$ cat config.mk
export PLATFORM = ihp-sg13g2
export DESIGN_NAME = id_stage_flat
export DESIGN_NICKNAME = d
export VERILOG_FILES = /design/src/rtl/id_stage_pkg.sv /design/src/rtl/id_stage_if.sv /design/src/rtl/id_stage_register_file.sv /design/src/rtl/id_stage.sv /design/src/flat_wrapper.sv
export SDC_FILE = /design/constraint.sdc
export NUM_CORES = 1
export LEC_CHECK = 0
export ABC_AREA = 0
export BUFFER_PORTS_ARGS = -buffer_cell sg13g2_buf_2
export CORE_MARGIN = 25
export CORE_UTILIZATION = 25
export CTS_CLUSTER_SIZE = 4
export DETAILED_ROUTE_END_ITERATION = 10
export GPL_ROUTABILITY_DRIVEN = 0
export GPL_TIMING_DRIVEN = 0
export HOLD_SLACK_MARGIN = 0.08
export PLACE_DENSITY = 0.45
export SLEW_MARGIN = 30
export SYNTH_ARGS = -nofsm -noshare
export SYNTH_HDL_FRONTEND = slang
export SYNTH_SLANG_ARGS = --single-unit
$ cat constraint.sdc
create_clock -name clk -period 2.3 [get_ports clk]
set_clock_uncertainty 0.15 [all_clocks]
set_input_delay 0 -clock clk [delete_from_list [all_inputs] [get_ports clk]]
set_output_delay 0 -clock clk [all_outputs]
set_load 0.005 [all_outputs]
$ cat src/rtl/id_stage_pkg.sv
// id_stage_pkg: shared widths, condition codes, instruction fields and ALU command encodings
package id_stage_pkg;
  localparam int NREG = 15;
  localparam int XLEN = 32;
  localparam int RW = 4;
  localparam logic [3:0] C_EQ = 4'h0, C_NE = 4'h1, C_CS = 4'h2, C_CC = 4'h3;
  localparam logic [3:0] C_MI = 4'h4, C_PL = 4'h5, C_VS = 4'h6, C_VC = 4'h7;
  localparam logic [3:0] C_HI = 4'h8, C_LS = 4'h9, C_GE = 4'hA, C_LT = 4'hB;
  localparam logic [3:0] C_GT = 4'hC, C_LE = 4'hD, C_AL = 4'hE;
  localparam logic [1:0] M_DP = 2'b00, M_MEM = 2'b01, M_BR = 2'b10;
  localparam logic [3:0] OP_AND = 4'b0000, OP_EOR = 4'b0001, OP_SUB = 4'b0010;
  localparam logic [3:0] OP_ADD = 4'b0100, OP_ADC = 4'b0101, OP_SBC = 4'b0110;
  localparam logic [3:0] OP_TST = 4'b1000, OP_CMP = 4'b1010, OP_ORR = 4'b1100;
  localparam logic [3:0] OP_MOV = 4'b1101, OP_MVN = 4'b1111;
  localparam logic [3:0] EX_MOV = 4'b0001, EX_ADD = 4'b0010, EX_ADC = 4'b0011;
  localparam logic [3:0] EX_SUB = 4'b0100, EX_SBC = 4'b0101, EX_AND = 4'b0110;
  localparam logic [3:0] EX_ORR = 4'b0111, EX_EOR = 4'b1000, EX_MVN = 4'b1001;
  typedef struct packed {
    logic [3:0] exe_cmd;
    logic       mem_r_en;
    logic       mem_w_en;
    logic       wb_en;
    logic       b;
    logic       s;
  } ctrl_t;
endpackage

$ cat src/rtl/id_stage_if.sv
// id_stage_if: fetch/writeback inputs and decoded outputs of the decode stage
interface id_stage_if;
  import id_stage_pkg::*;
  logic            freeze;
  logic            flush;
  logic [XLEN-1:0] pc_in;
  logic [XLEN-1:0] instruction_in;
  logic [3:0]      sr_flags;
  logic            wb_en;
  logic [RW-1:0]   wb_dest;
  logic [XLEN-1:0] wb_value;
  logic [XLEN-1:0] pc_out;
  logic [XLEN-1:0] val_rn;
  logic [XLEN-1:0] val_rm;
  logic [RW-1:0]   dest;
  logic [11:0]     shift_operand;
  logic            imm;
  logic [23:0]     signed_imm_24;
  logic [3:0]      exe_cmd;
  logic            mem_r_en;
  logic            mem_w_en;
  logic            wb_en_out;
  logic            b;
  logic            s;
  logic [RW-1:0]   src1;
  logic [RW-1:0]   src2;
  logic            two_src;
  modport master (
    output freeze, flush, pc_in, instruction_in, sr_flags, wb_en, wb_dest, wb_value,
    input  pc_out, val_rn, val_rm, dest, shift_operand, imm, signed_imm_24, exe_cmd,
           mem_r_en, mem_w_en, wb_en_out, b, s, src1, src2, two_src
  );
  modport slave (
    input  freeze, flush, pc_in, instruction_in, sr_flags, wb_en, wb_dest, wb_value,
    output pc_out, val_rn, val_rm, dest, shift_operand, imm, signed_imm_24, exe_cmd,
           mem_r_en, mem_w_en, wb_en_out, b, s, src1, src2, two_src
  );
endinterface

$ cat src/rtl/id_stage_register_file.sv
// id_stage_register_file: 15x32 register file with write-bypassed reads; index 15 reads the PC
module id_stage_register_file
  import id_stage_pkg::*;
(
  input  logic            clk,
  input  logic            rst,
  input  logic            wb_en,
  input  logic [RW-1:0]   wb_dest,
  input  logic [XLEN-1:0] wb_value,
  input  logic [XLEN-1:0] pc,
  input  logic [RW-1:0]   ra1,
  input  logic [RW-1:0]   ra2,
  output logic [XLEN-1:0] rd1,
  output logic [XLEN-1:0] rd2
);
  logic [XLEN-1:0] regs [NREG];
  always_ff @(posedge clk)
    if (rst) for (int i = 0; i < NREG; i++) regs[i] <= XLEN'(i);
    else if (wb_en && wb_dest != 4'hF) regs[wb_dest] <= wb_value;
  always_comb begin
    rd1 = ra1 == 4'hF ? pc : (wb_en && wb_dest == ra1) ? wb_value : regs[ra1];
    rd2 = ra2 == 4'hF ? pc : (wb_en && wb_dest == ra2) ? wb_value : regs[ra2];
  end
endmodule

$ cat src/rtl/id_stage.sv
// id_stage: IF/ID latch, register file read, condition check and control decode
module id_stage
  import id_stage_pkg::*;
(
  input logic       clk,
  input logic       rst,
  id_stage_if.slave bus
);
  logic [XLEN-1:0] instr, pc;
  logic            valid, cond_ok, str, en, n, z, c, v;
  logic [3:0]      cond, opcode;
  logic [1:0]      mode;
  logic            i_bit, s_bit;
  logic [RW-1:0]   rn, rd, rm, ra2;
  ctrl_t           ctl, gated;
  always_ff @(posedge clk)
    if (rst || bus.flush) begin
      instr <= '0;
      pc    <= '0;
      valid <= 1'b0;
    end else if (!bus.freeze) begin
      instr <= bus.instruction_in;
      pc    <= bus.pc_in;
      valid <= 1'b1;
    end
  assign cond   = instr[31:28];
  assign mode   = instr[27:26];
  assign i_bit  = instr[25];
  assign opcode = instr[24:21];
  assign s_bit  = instr[20];
  assign rn     = instr[19:16];
  assign rd     = instr[15:12];
  assign rm     = instr[3:0];
  assign {n, z, c, v} = bus.sr_flags;
  assign str = mode == M_MEM && !s_bit;
  assign ra2 = str ? rd : rm;
  id_stage_register_file u_rf (
    .clk(clk), .rst(rst), .wb_en(bus.wb_en), .wb_dest(bus.wb_dest), .wb_value(bus.wb_value),
    .pc(pc), .ra1(rn), .ra2(ra2), .rd1(bus.val_rn), .rd2(bus.val_rm)
  );
  always_comb begin
    case (cond)
      C_EQ: cond_ok = z;
      C_NE: cond_ok = !z;
      C_CS: cond_ok = c;
      C_CC: cond_ok = !c;
      C_MI: cond_ok = n;
      C_PL: cond_ok = !n;
      C_VS: cond_ok = v;
      C_VC: cond_ok = !v;
      C_HI: cond_ok = c && !z;
      C_LS: cond_ok = !c || z;
      C_GE: cond_ok = n == v;
      C_LT: cond_ok = n != v;
      C_GT: cond_ok = !z && (n == v);
      C_LE: cond_ok = z || (n != v);
      C_AL: cond_ok = 1'b1;
      default: cond_ok = 1'b0;
    endcase
  end
  always_comb begin
    ctl = '0;
    case (mode)
      M_DP: begin
        case (opcode)
          OP_MOV: ctl.exe_cmd = EX_MOV;
          OP_MVN: ctl.exe_cmd = EX_MVN;
          OP_ADD: ctl.exe_cmd = EX_ADD;
          OP_ADC: ctl.exe_cmd = EX_ADC;
          OP_SUB: ctl.exe_cmd = EX_SUB;
          OP_SBC: ctl.exe_cmd = EX_SBC;
          OP_AND: ctl.exe_cmd = EX_AND;
          OP_ORR: ctl.exe_cmd = EX_ORR;
          OP_EOR: ctl.exe_cmd = EX_EOR;
          OP_CMP: ctl.exe_cmd = EX_SUB;
          OP_TST: ctl.exe_cmd = EX_AND;
          default: ctl.exe_cmd = 4'b0000;
        endcase
        ctl.wb_en = ctl.exe_cmd != 4'b0000 && opcode != OP_CMP && opcode != OP_TST;
        ctl.s     = ctl.exe_cmd != 4'b0000 && s_bit;
      end
      M_MEM: begin
        ctl.exe_cmd  = EX_ADD;
        ctl.mem_r_en = s_bit;
        ctl.mem_w_en = !s_bit;
        ctl.wb_en    = s_bit;
      end
      M_BR: ctl.b = 1'b1;
      default: ctl = '0;
    endcase
  end
  assign en    = valid && cond_ok && !bus.freeze;
  assign gated = en ? ctl : '0;
  assign bus.exe_cmd       = gated.exe_cmd;
  assign bus.mem_r_en      = gated.mem_r_en;
  assign bus.mem_w_en      = gated.mem_w_en;
  assign bus.wb_en_out     = gated.wb_en;
  assign bus.b             = gated.b;
  assign bus.s             = gated.s;
  assign bus.pc_out        = pc;
  assign bus.dest          = rd;
  assign bus.shift_operand = instr[11:0];
  assign bus.imm           = i_bit;
  assign bus.signed_imm_24 = instr[23:0];
  assign bus.src1          = rn;
  assign bus.src2          = ra2;
  assign bus.two_src       = (!i_bit && mode == M_DP) || str;
endmodule
$ cat src/flat_wrapper.sv
// flat-port wrapper written by rule: the top's interface ports become plain ports
module id_stage_flat import id_stage_pkg::*;
  (clk, rst, bus_freeze, bus_flush, bus_pc_in, bus_instruction_in, bus_sr_flags, bus_wb_en, bus_wb_dest, bus_wb_value, bus_pc_out, bus_val_rn, bus_val_rm, bus_dest, bus_shift_operand, bus_imm, bus_signed_imm_24, bus_exe_cmd, bus_mem_r_en, bus_mem_w_en, bus_wb_en_out, bus_b, bus_s, bus_src1, bus_src2, bus_two_src);
  id_stage_if bus_i ();
  input logic clk;
  input logic rst;
  input wire logic [$bits(bus_i.freeze)-1:0] bus_freeze;
  input wire logic [$bits(bus_i.flush)-1:0] bus_flush;
  input wire logic [$bits(bus_i.pc_in)-1:0] bus_pc_in;
  input wire logic [$bits(bus_i.instruction_in)-1:0] bus_instruction_in;
  input wire logic [$bits(bus_i.sr_flags)-1:0] bus_sr_flags;
  input wire logic [$bits(bus_i.wb_en)-1:0] bus_wb_en;
  input wire logic [$bits(bus_i.wb_dest)-1:0] bus_wb_dest;
  input wire logic [$bits(bus_i.wb_value)-1:0] bus_wb_value;
  output wire logic [$bits(bus_i.pc_out)-1:0] bus_pc_out;
  output wire logic [$bits(bus_i.val_rn)-1:0] bus_val_rn;
  output wire logic [$bits(bus_i.val_rm)-1:0] bus_val_rm;
  output wire logic [$bits(bus_i.dest)-1:0] bus_dest;
  output wire logic [$bits(bus_i.shift_operand)-1:0] bus_shift_operand;
  output wire logic [$bits(bus_i.imm)-1:0] bus_imm;
  output wire logic [$bits(bus_i.signed_imm_24)-1:0] bus_signed_imm_24;
  output wire logic [$bits(bus_i.exe_cmd)-1:0] bus_exe_cmd;
  output wire logic [$bits(bus_i.mem_r_en)-1:0] bus_mem_r_en;
  output wire logic [$bits(bus_i.mem_w_en)-1:0] bus_mem_w_en;
  output wire logic [$bits(bus_i.wb_en_out)-1:0] bus_wb_en_out;
  output wire logic [$bits(bus_i.b)-1:0] bus_b;
  output wire logic [$bits(bus_i.s)-1:0] bus_s;
  output wire logic [$bits(bus_i.src1)-1:0] bus_src1;
  output wire logic [$bits(bus_i.src2)-1:0] bus_src2;
  output wire logic [$bits(bus_i.two_src)-1:0] bus_two_src;
  assign bus_i.freeze = bus_freeze;
  assign bus_i.flush = bus_flush;
  assign bus_i.pc_in = bus_pc_in;
  assign bus_i.instruction_in = bus_instruction_in;
  assign bus_i.sr_flags = bus_sr_flags;
  assign bus_i.wb_en = bus_wb_en;
  assign bus_i.wb_dest = bus_wb_dest;
  assign bus_i.wb_value = bus_wb_value;
  assign bus_pc_out = bus_i.pc_out;
  assign bus_val_rn = bus_i.val_rn;
  assign bus_val_rm = bus_i.val_rm;
  assign bus_dest = bus_i.dest;
  assign bus_shift_operand = bus_i.shift_operand;
  assign bus_imm = bus_i.imm;
  assign bus_signed_imm_24 = bus_i.signed_imm_24;
  assign bus_exe_cmd = bus_i.exe_cmd;
  assign bus_mem_r_en = bus_i.mem_r_en;
  assign bus_mem_w_en = bus_i.mem_w_en;
  assign bus_wb_en_out = bus_i.wb_en_out;
  assign bus_b = bus_i.b;
  assign bus_s = bus_i.s;
  assign bus_src1 = bus_i.src1;
  assign bus_src2 = bus_i.src2;
  assign bus_two_src = bus_i.two_src;
  id_stage u_core (.clk(clk), .rst(rst), .bus(bus_i));
endmodule
==> results of run 1 <==
[stage by stage]
stage	cells	hold slack [ns]	instance area, sq um	utilization [%]	TNS, ns
after detailed placement	4996	0.0361	70600	28.7	-86.61
after global placement	4631	0.0335	68000	27.6	-9.72
after CTS	5522	0.0815	89300	36.3	-24.60
after global routing	5589	0.111	91400	37.2	-27.09
final	5593	0.160	91400	37.2	-16.77
after floorplan	4402	-0.0355	65900	-	0
[worst reg2reg max path, stage by stage (launching register included)]
cell	delay, ns
dfrbpq_1	0.18
a21oi_1	0.06
dlygate4sd3_1	0.40
nor2_1	0.19
dlygate4sd3_1	0.44
[power by group through the flow]
stage / logic, mW / clock network (mW) / registers (mW)
floorplan: 1.05 / 0 / 13.3
CTS: 2.53 / 17.1 / 13.3
global placement: 1.84 / 0 / 13.4
detailed placement: 2.00 / 0 / 13.4
finish: 2.71 / 17.2 / 13.3
global route: 2.81 / 17.7 / 13.3
[placed cells by master, fill, tap and decap left out, drive strengths merged, types with 5 or more instances in the layout]
cell and instances:
nor2 99, buf 1455, dfrbpq 553, and3 25
mux4 146, a221oi 42, a22oi 41, inv 40
tiehi 553, a21o 22, nor4 38, o21ai 579
nor2b 27, a21oi 275, nand4 5, mux2 144
dlygate4sd3 203, nand2 588, nor3 114, nand3b 15
nand3 45, nand2b 528, or2 22, xnor2 6
and2 18
[registers in the layout (all words and copies together), names as in the netlist, named ones only]
| name | count |
|---|---|
| u_core.bus.pc_out | 32 |
| u_core.valid | 1 |
| u_core.instr | 32 |
| u_core.u_rf.regs | 480 |
[what timing repair did]
item                                   in CTS  in global routing
hold buffers                              203                  0
setup buffers                             126                 90
gates resized for setup                   683                204
gates cloned                                0                  0
endpoints found under the hold margin     317                  0
pin swaps                                 116                106
setup endpoints to repair                  68                 86
[metal layers]
| metal | up-vias | wire (um) | track usage, % | share of wire [%] |
|---|---|---|---|---|
| Metal4 | 229 | 34900 | 2.98 | 12 |
| Metal1 | 16800 | - | - | - |
| Metal2 | 18200 | 129000 | 27.2 | 43 |
| Metal5 | - | 1850 | 0.0769 | 0.61 |
| Metal3 | 2312 | 136000 | 20.7 | 45 |
[cell families (layout without fill, tap and decap cells)]
kind of cell | Yosys count | after routing | share of synthesized area [%]
AO/OA/AOI/OAI | 959 | 959 | 14.7
XOR/XNOR | 10 | 10 | 0.235
other | 1 | 557 | 0.0117
AND/OR/NAND/NOR | 1526 | 1526 | 21.0
multiplexers | 290 | 290 | 13.2
buffers and inverters | 511 | 1698 | 7.10
flip-flops | 553 | 553 | 43.8
[worst max path at each step]
stage | from | endpoint | slack, ns | cells past startpoint
final | u_core.instr[20] | bus_val_rm[4] | -0.65 | 14
after global routing | u_core.instr[20] | bus_val_rm[4] | -0.88 | 14
after CTS | u_core.instr[26] | bus_val_rm[4] | -0.81 | 16
after detailed placement | u_core.instr[26] | bus_val_rm[10] | -2.37 | 21
after global placement | u_core.instr[26] | bus_val_rm[6] | -0.60 | 12
after floorplan | u_core.instr[26] | bus_val_rm[10] | 0.68 | 13
[area by class of cell]
type / count / area, sq um
antenna: 4 / 21.8
buffer: 464 / 5320
clock buffer: 199 / 9030
clock inverter: 2 / 12.7
fill: 15500 / 155000
inverter: 38 / 238
multi-input combinational: 2785 / 31300
sequential: 553 / 27100
tie: 553 / 4010
timing repair buffer: 995 / 14400
==> metrics.txt, run 1 <==
status complete, but fails checks; failing checks fanout limit, setup timing; Routed WL per cell 54.0 um; syn avg cell area 16.1 sq um; post-layout power 33.2 mW; leakage 10400 nW; slowest stage cell, crit path a221oi_1; flops & latches, synth 553; Synth Cell Area 61900 sq um; clk slew on worst S/H paths 0.02 ns; CTS tree done; cells after synthesis 3850; port buffer count 229; main area contributors after synthesis dfrbpq_1, mux4_1, o21ai_1, nand2b_1, nand2_1; sw frac 18.7%; Clock Path Buffers 4; number of H-tree levels 5; latest clock arrival within the worst-skew pair 0.42 ns; Worst Hold End u_core.valid; DR iter-0 viols 3779; crit path DAT 2.80 ns; delay-heaviest family, CP compound AO/OA/AOI/OAI gates; min Tclk post-route 2.95 ns; total gr overflow 0; via/cell ratio 6.72; Placement Setup Slack -2.37 ns; first-pass GRT wire length 390 mm; Slew headroom 78.8%; MaxCap Viol Count 0; area added between synthesis and finish 47.8%; Hold Crit Start u_core.valid; Int Power 27.0 mW; share of layout cells above drive strength 1 17.8%; CTS Buf Count 188; RSZ-0062 raised after global routing yes; # setup viols final 44; Die X-Extent 547 um; worst-path cell chain nand2b_2, buf_1, buf_1, buf_1, nor4_1, o21ai_1, a21o_2, o21ai_1, buf_8, buf_16, buf_16, a21oi_2, a221oi_1, buf_2; GRT Overall Usage 12.5%; worst-case reg-to-reg path depth 4; cell accounting for the most synthesized area dfrbpq_1; num ports 264; largest net degree at the start of global routing 17; site row count 131; Req. time, crit path 2.15 ns; Hold Vio Cnt, Final 0; peak supply drop 17.4 mV; vias in the first global route 36100; Seq/Total Area, Yosys 43.8%; count leader, synth nand2_1; P per Cell Area 363 nW/um^2; Hold Path Depth 2; top_reg_cell synth dfrbpq_1; Comb power frac 8.1%; Slew Limit Fails 0; initial antenna violation count 4; Crit Path Category flop to output port; most frequent cells after synthesis nand2_1, o21ai_1, dfrbpq_1; CP bufs+invs 7; core area 246000 sq um; hold crit path type flop to flop; period utilization 128%; Clock power frac 51.9%; Initial Utilization 25.1%; CP max FO 6; slew of the pin with the lowest slew margin 0.531 ns; Post-DRT Antenna Nets 0; post-synth cell types 39; Ys Warns 2; CP startpoint kind flop; # clock sinks 553; die height 547 um; setup slack, reg-to-reg 0.77 ns; Tap Count 0; CP peak stage delay 0.46 ns; max-fanout violation count 4; worst reg2reg endpoint u_core.instr[22]; fin nets 5687; Final WS setup -0.650 ns; worst reg2reg startpoint u_core.instr[22]; Root Driver buf_16; DRC viols 0; die area 300000 sq um; final WL 302 mm; crit-path most repeated cell buf_1; Fmax achieved 0.339 GHz; Critical Path End Type output port; Detail Placement HPWL 243 mm; Yosys top cell area share 43.8%; sequential power share 40.0%; total number of vias 37600; Sw Pwr 6.22 mW; drt first pass iters 5
Power figures use the tool's default switching activity.
==> run 2: changes to the inputs <==
Settings changed: CELL_PAD_IN_SITES_DETAIL_PLACEMENT set to 0, CELL_PAD_IN_SITES_GLOBAL_PLACEMENT set to 1, CTS_CLUSTER_DIAMETER set to 30, PLACE_DENSITY 0.45 to 0.52.
==> metrics.txt, run 2 (same netlist as run 1, synthesis figures left out) <==
Fill cells 15000; first-pass GRT wire length 389 mm; CP max FO 5; total number of vias 37400; crit-path most repeated cell buf_16; Biggest register u_core.u_rf.regs; num ports 264; RSZ-0062 raised after global routing yes; Fmax achieved 0.335 GHz; Routed WL per cell 52.0 um; crit path launch u_core.instr[20]; leakage 10200 nW; hold crit path type flop to flop; Final WS setup -0.681 ns; worst reg2reg startpoint u_core.instr[24]; Req. time, crit path 2.15 ns; setup slack, reg-to-reg 0.51 ns; die area 300000 sq um; Slew Limit Fails 0; # setup viols final 39; Hold Vio Cnt, Final 0; area added between synthesis and finish 58.9%; DR iter-0 viols 3483; total gr overflow 0; core area 246000 sq um; worst-case reg-to-reg path depth 8; peak supply drop 18.4 mV; fin nets 5777; period utilization 130%; final WL 302 mm; Critical Path End Type output port; # clock sinks 553; CP startpoint kind flop; placed cell areas 70600 sq um; vias in the first global route 36600; commonest non-fill, non-tap cell in the layout buf_1; clk slew on worst S/H paths 0.02 ns; latest clock arrival within the worst-skew pair 0.42 ns; DRC viols 0; initial antenna violation count 7; Slew headroom 76.8%; CTS Buf Count 307; die height 547 um; worst-path cell chain nand2b_1, buf_8, buf_16, buf_1, nor4_2, o21ai_1, a21o_2, o21ai_1, buf_8, buf_16, buf_16, a21oi_2, a221oi_1, buf_2; CP peak stage delay 0.46 ns; drt first pass iters 5; max-fanout violation count 1; port buffer count 229; Tap Count 0; failing checks fanout limit, setup timing; Sum Neg Setup Slack -15.32 ns; status complete, but fails checks; max FFs per register 480; MaxCap Viol Count 0; Root Driver buf_16; Clock Path Buffers 4; Post-DRT Antenna Nets 0; site row count 131; fin util 40.0%; largest net degree at the start of global routing 17; Crit Path Category flop to output port; Antenna Cells 0; crit path DAT 2.83 ns; GRT Overall Usage 12.5%; P per Cell Area 446 nW/um^2; CTS tree done; number of H-tree levels 6; Initial Utilization 25.1%; min Tclk post-route 2.98 ns; commonest non-fill, non-tap cells in the layout buf_1, o21ai_1, nand2_1; share of layout cells above drive strength 1 20.3%; slowest stage cell, crit path a221oi_1; Placement Setup Slack -2.27 ns; via/cell ratio 6.45; slew of the pin with the lowest slew margin 0.581 ns; final instance area 98300 sq um; Die X-Extent 547 um; post-layout power 43.8 mW; Detail Placement HPWL 246 mm; Setup crit end bus_val_rm[4]
==> run 2: cell count changes in the layout (fill, tap and decap cells not counted), sizes merged <==
| cell | previous run | this run |
|---|---|---|
| antennanp | 4 | 0 |
| buf | 1455 | 1558 |
| dlygate4sd2 | 0 | 1 |
| dlygate4sd3 | 203 | 208 |
| inv | 40 | 147 |
==> run 2: power by group <==
part	switching (mW)	internal, mW
sequential	0.112	13.2
combinational	1.41	1.25
clock	6.51	21.4
total	8.03	35.8
==> run 2: layer usage <==
layer	global-route usage, %	share of wire [%]	up-vias	routed length (um)
Metal1	-	-	17200	-
Metal2	27.3	44	18200	132000
Metal3	20.6	45	1936	136000
Metal4	3.03	11	152	33100
Metal5	0.0702	0.40	-	1200
==> run 2: cell type report <==
| type | count | area (sq um) | area share, % |
|---|---|---|---|
| Buffer | 463 | 5760 | 5.86 |
| Clock buffer | 337 | 15300 | 15.6 |
| Clock inverter | 109 | 628 | 0.639 |
| Inverter | 38 | 227 | 0.231 |
| Multi-Input combinational cell | 2785 | 31400 | 32.0 |
| Sequential cell | 553 | 27100 | 27.6 |
| Tie cell | 553 | 4010 | 4.08 |
| Timing Repair Buffer | 967 | 13900 | 14.1 |
==> run 2: worst min-delay path by stage <==
stage	slack, ns	cells past startpoint	to	startpoint
finish	0.15	2	u_core.valid	u_core.valid
global route	0.11	4	u_core.u_rf.regs[14][9]	bus_wb_value[9]
CTS	0.08	6	flop	bus_freeze
detailed placement	0.04	3	u_core.bus.pc_out[30]	bus_pc_in[30]
global placement	0.03	3	u_core.bus.pc_out[30]	bus_pc_in[30]
floorplan	-0.04	2	u_core.bus.pc_out[0]	bus_pc_in[0]
==> run 2: timing repair <==
item | CTS | global route
setup buffers | 122 | 52
pin swaps | 92 | 104
hold buffers | 209 | 1
hold endpoints to repair | 315 | 2
endpoints found under the setup margin | 68 | 239
resized for setup | 738 | 201
==> run 2: worst max-delay path, delay by kind of cell (launching register included) <==
kind | cells | cell delay (ns)
AOI/OAI and AO/OA | 5 | 1.16
buffers and inverters | 7 | 0.76
DFF | 1 | 0.20
and+or+nand+nor | 2 | 0.28
==> run 2: through the flow <==
step | cells | hold WS (ns)
3_5_place_dp | 4996 | 0.0365
3_3_place_gp | 4631 | 0.0331
2_1_floorplan | 4402 | -0.0355
5_1_grt | 5805 | 0.105
6_report | 5805 | 0.153
4_1_cts | 5764 | 0.0807
==> run 3: changes to the inputs <==
Settings changed: REMOVE_ABC_BUFFERS set to 1.
==> metrics.txt, run 3 (same netlist as run 1, synthesis figures left out) <==
status complete, but fails checks; failing checks fanout limit, setup timing; site row count 131; Clock power frac 64.3%; placed cell areas 68400 sq um; Clock Path Buffers 4; peak supply drop 17.9 mV; fin nets 5591; commonest non-fill, non-tap cells in the layout nand2_1, o21ai_1, tiehi; port buffer count 263; core area 246000 sq um; CP peak stage delay 0.40 ns; Crit Path Category flop to output port; Req. time, crit path 2.15 ns; area added between synthesis and finish 52.4%; RSZ-0062 raised after global routing yes; # setup viols final 36; Hold Vio Cnt, Final 0; worst reg2reg startpoint u_core.instr[2]; drt first pass iters 7; Detail Placement HPWL 186 mm; DRC viols 0; Critical Path End Type output port; Tap Count 0; Comb power frac 5.2%; total gr overflow 0; period utilization 129%; Final WS setup -0.662 ns; largest net degree at the start of global routing 17; via/cell ratio 6.14; Sw Pwr 7.71 mW; fin util 38.3%; share of layout cells above drive strength 1 19.5%; Hold Crit Start rst; final WL 247 mm; Initial Utilization 25.1%; Biggest register u_core.u_rf.regs; Fill cells 15400; Fmax achieved 0.338 GHz; num ports 264; first-pass GRT wire length 330 mm; total number of vias 34300; hold crit path type primary input to flop; Routed WL per cell 44.1 um; clk slew on worst S/H paths 0.02 ns; GRT Overall Usage 10.3%; sequential power share 30.5%; worst-path cell chain buf_8, nand2b_2, buf_4, buf_8, o21ai_1, buf_1, buf_1, buf_2, a21o_1, nand4_1, buf_2, o21ai_1, buf_8, buf_16, buf_16, a21oi_2, nor4_2, buf_2; crit path launch u_core.instr[26]; slowest stage cell, crit path o21ai_1; P per Cell Area 460 nW/um^2; CP max FO 8; min Tclk post-route 2.96 ns; Slew Limit Fails 0; # clock sinks 553; number of H-tree levels 6; max-fanout violation count 1; vias in the first global route 33900; latest clock arrival within the worst-skew pair 0.44 ns; Fin Hold WS 0.135 ns; CTS tree done; initial antenna violation count 9; Die X-Extent 547 um; MaxCap Viol Count 0; die height 547 um; Root Driver buf_16; final instance area 94300 sq um; CTS Buf Count 329; commonest non-fill, non-tap cell in the layout nand2_1; sw frac 17.8%; leakage 10300 nW; crit path DAT 2.81 ns; DR iter-0 viols 2606; CP startpoint kind flop; Post-DRT Antenna Nets 0; Slew headroom 76.5%; max FFs per register 480; die area 300000 sq um; Int Power 35.7 mW; slew of the pin with the lowest slew margin 0.589 ns
## run 3: final cells by class
| type | instances | area (sq um) | area share, % |
|---|---|---|---|
| clock buffer | 338 | 15300 | 16.2 |
| multi-input combinational | 2785 | 31100 | 32.9 |
| sequential | 553 | 27100 | 28.8 |
| timing repair buffer | 1222 | 15900 | 16.9 |
| antenna | 2 | 10.9 | 0.0115 |
| tie | 553 | 4010 | 4.26 |
| clock inverter | 103 | 601 | 0.637 |
| inverter | 38 | 290 | 0.308 |
## run 3: worst paths after layout
path                             endpoint  cells past startpoint  slack, ns
setup / recovery            bus_val_rm[2]                     18      -0.66
hold / removal    u_core.u_rf.regs[9][28]                      5       0.13
setup reg to reg          u_core.instr[2]                      3       1.20
hold reg to reg              u_core.valid                      2       0.15
## run 3: through the flow
step	setup slack, ns	total power [mW]	TNS [ns]	cells
final	-0.662	43.4	-18.19	5594
after global routing	-0.921	44.3	-31.08	5593
after CTS	-0.830	43.3	-22.12	5516
after detailed placement	-3.48	15.0	-311.37	4784
after global placement	-9.96	15.6	-3525.62	4192
after floorplan	-2.41	14.2	-263.20	3929
## run 3: power groups by stage
| stage | Sequential [mW] | Combinational [mW] | Clock, mW |
|---|---|---|---|
| floorplan | 13.3 | 0.905 | 0 |
| global placement | 13.4 | 2.17 | 0 |
| detailed placement | 13.3 | 1.72 | 0 |
| CTS | 13.3 | 2.12 | 27.9 |
| global route | 13.3 | 2.41 | 28.6 |
| finish | 13.3 | 2.24 | 27.9 |
## run 3: critical path: cells and delay by family (launching register included)
family	cells	cell delay, ns
buf+inv	11	1.14
compound gates	4	0.68
simple gates	3	0.35
flops	1	0.20
## run 3: timing repair
| item | CTS | global route |
|---|---|---|
| hold endpoints to repair | 552 | 17 |
| setup buffers | 94 | 82 |
| gates resized for setup | 556 | 234 |
| setup endpoints to repair | 163 | 240 |
| hold buffers | 213 | 5 |
| pin swaps | 61 | 57 |
## run 3: metal layers
layer | GRT usage, % | wire length [um] | share of wire [%] | up-vias
Metal3 | 17.0 | 110000 | 45 | 1113
Metal2 | 24.3 | 124000 | 50 | 16400
Metal4 | 0.549 | 11800 | 4.8 | 28
Metal5 | 0.0100 | 264 | 0.11 | -
Metal1 | - | - | - | 16800
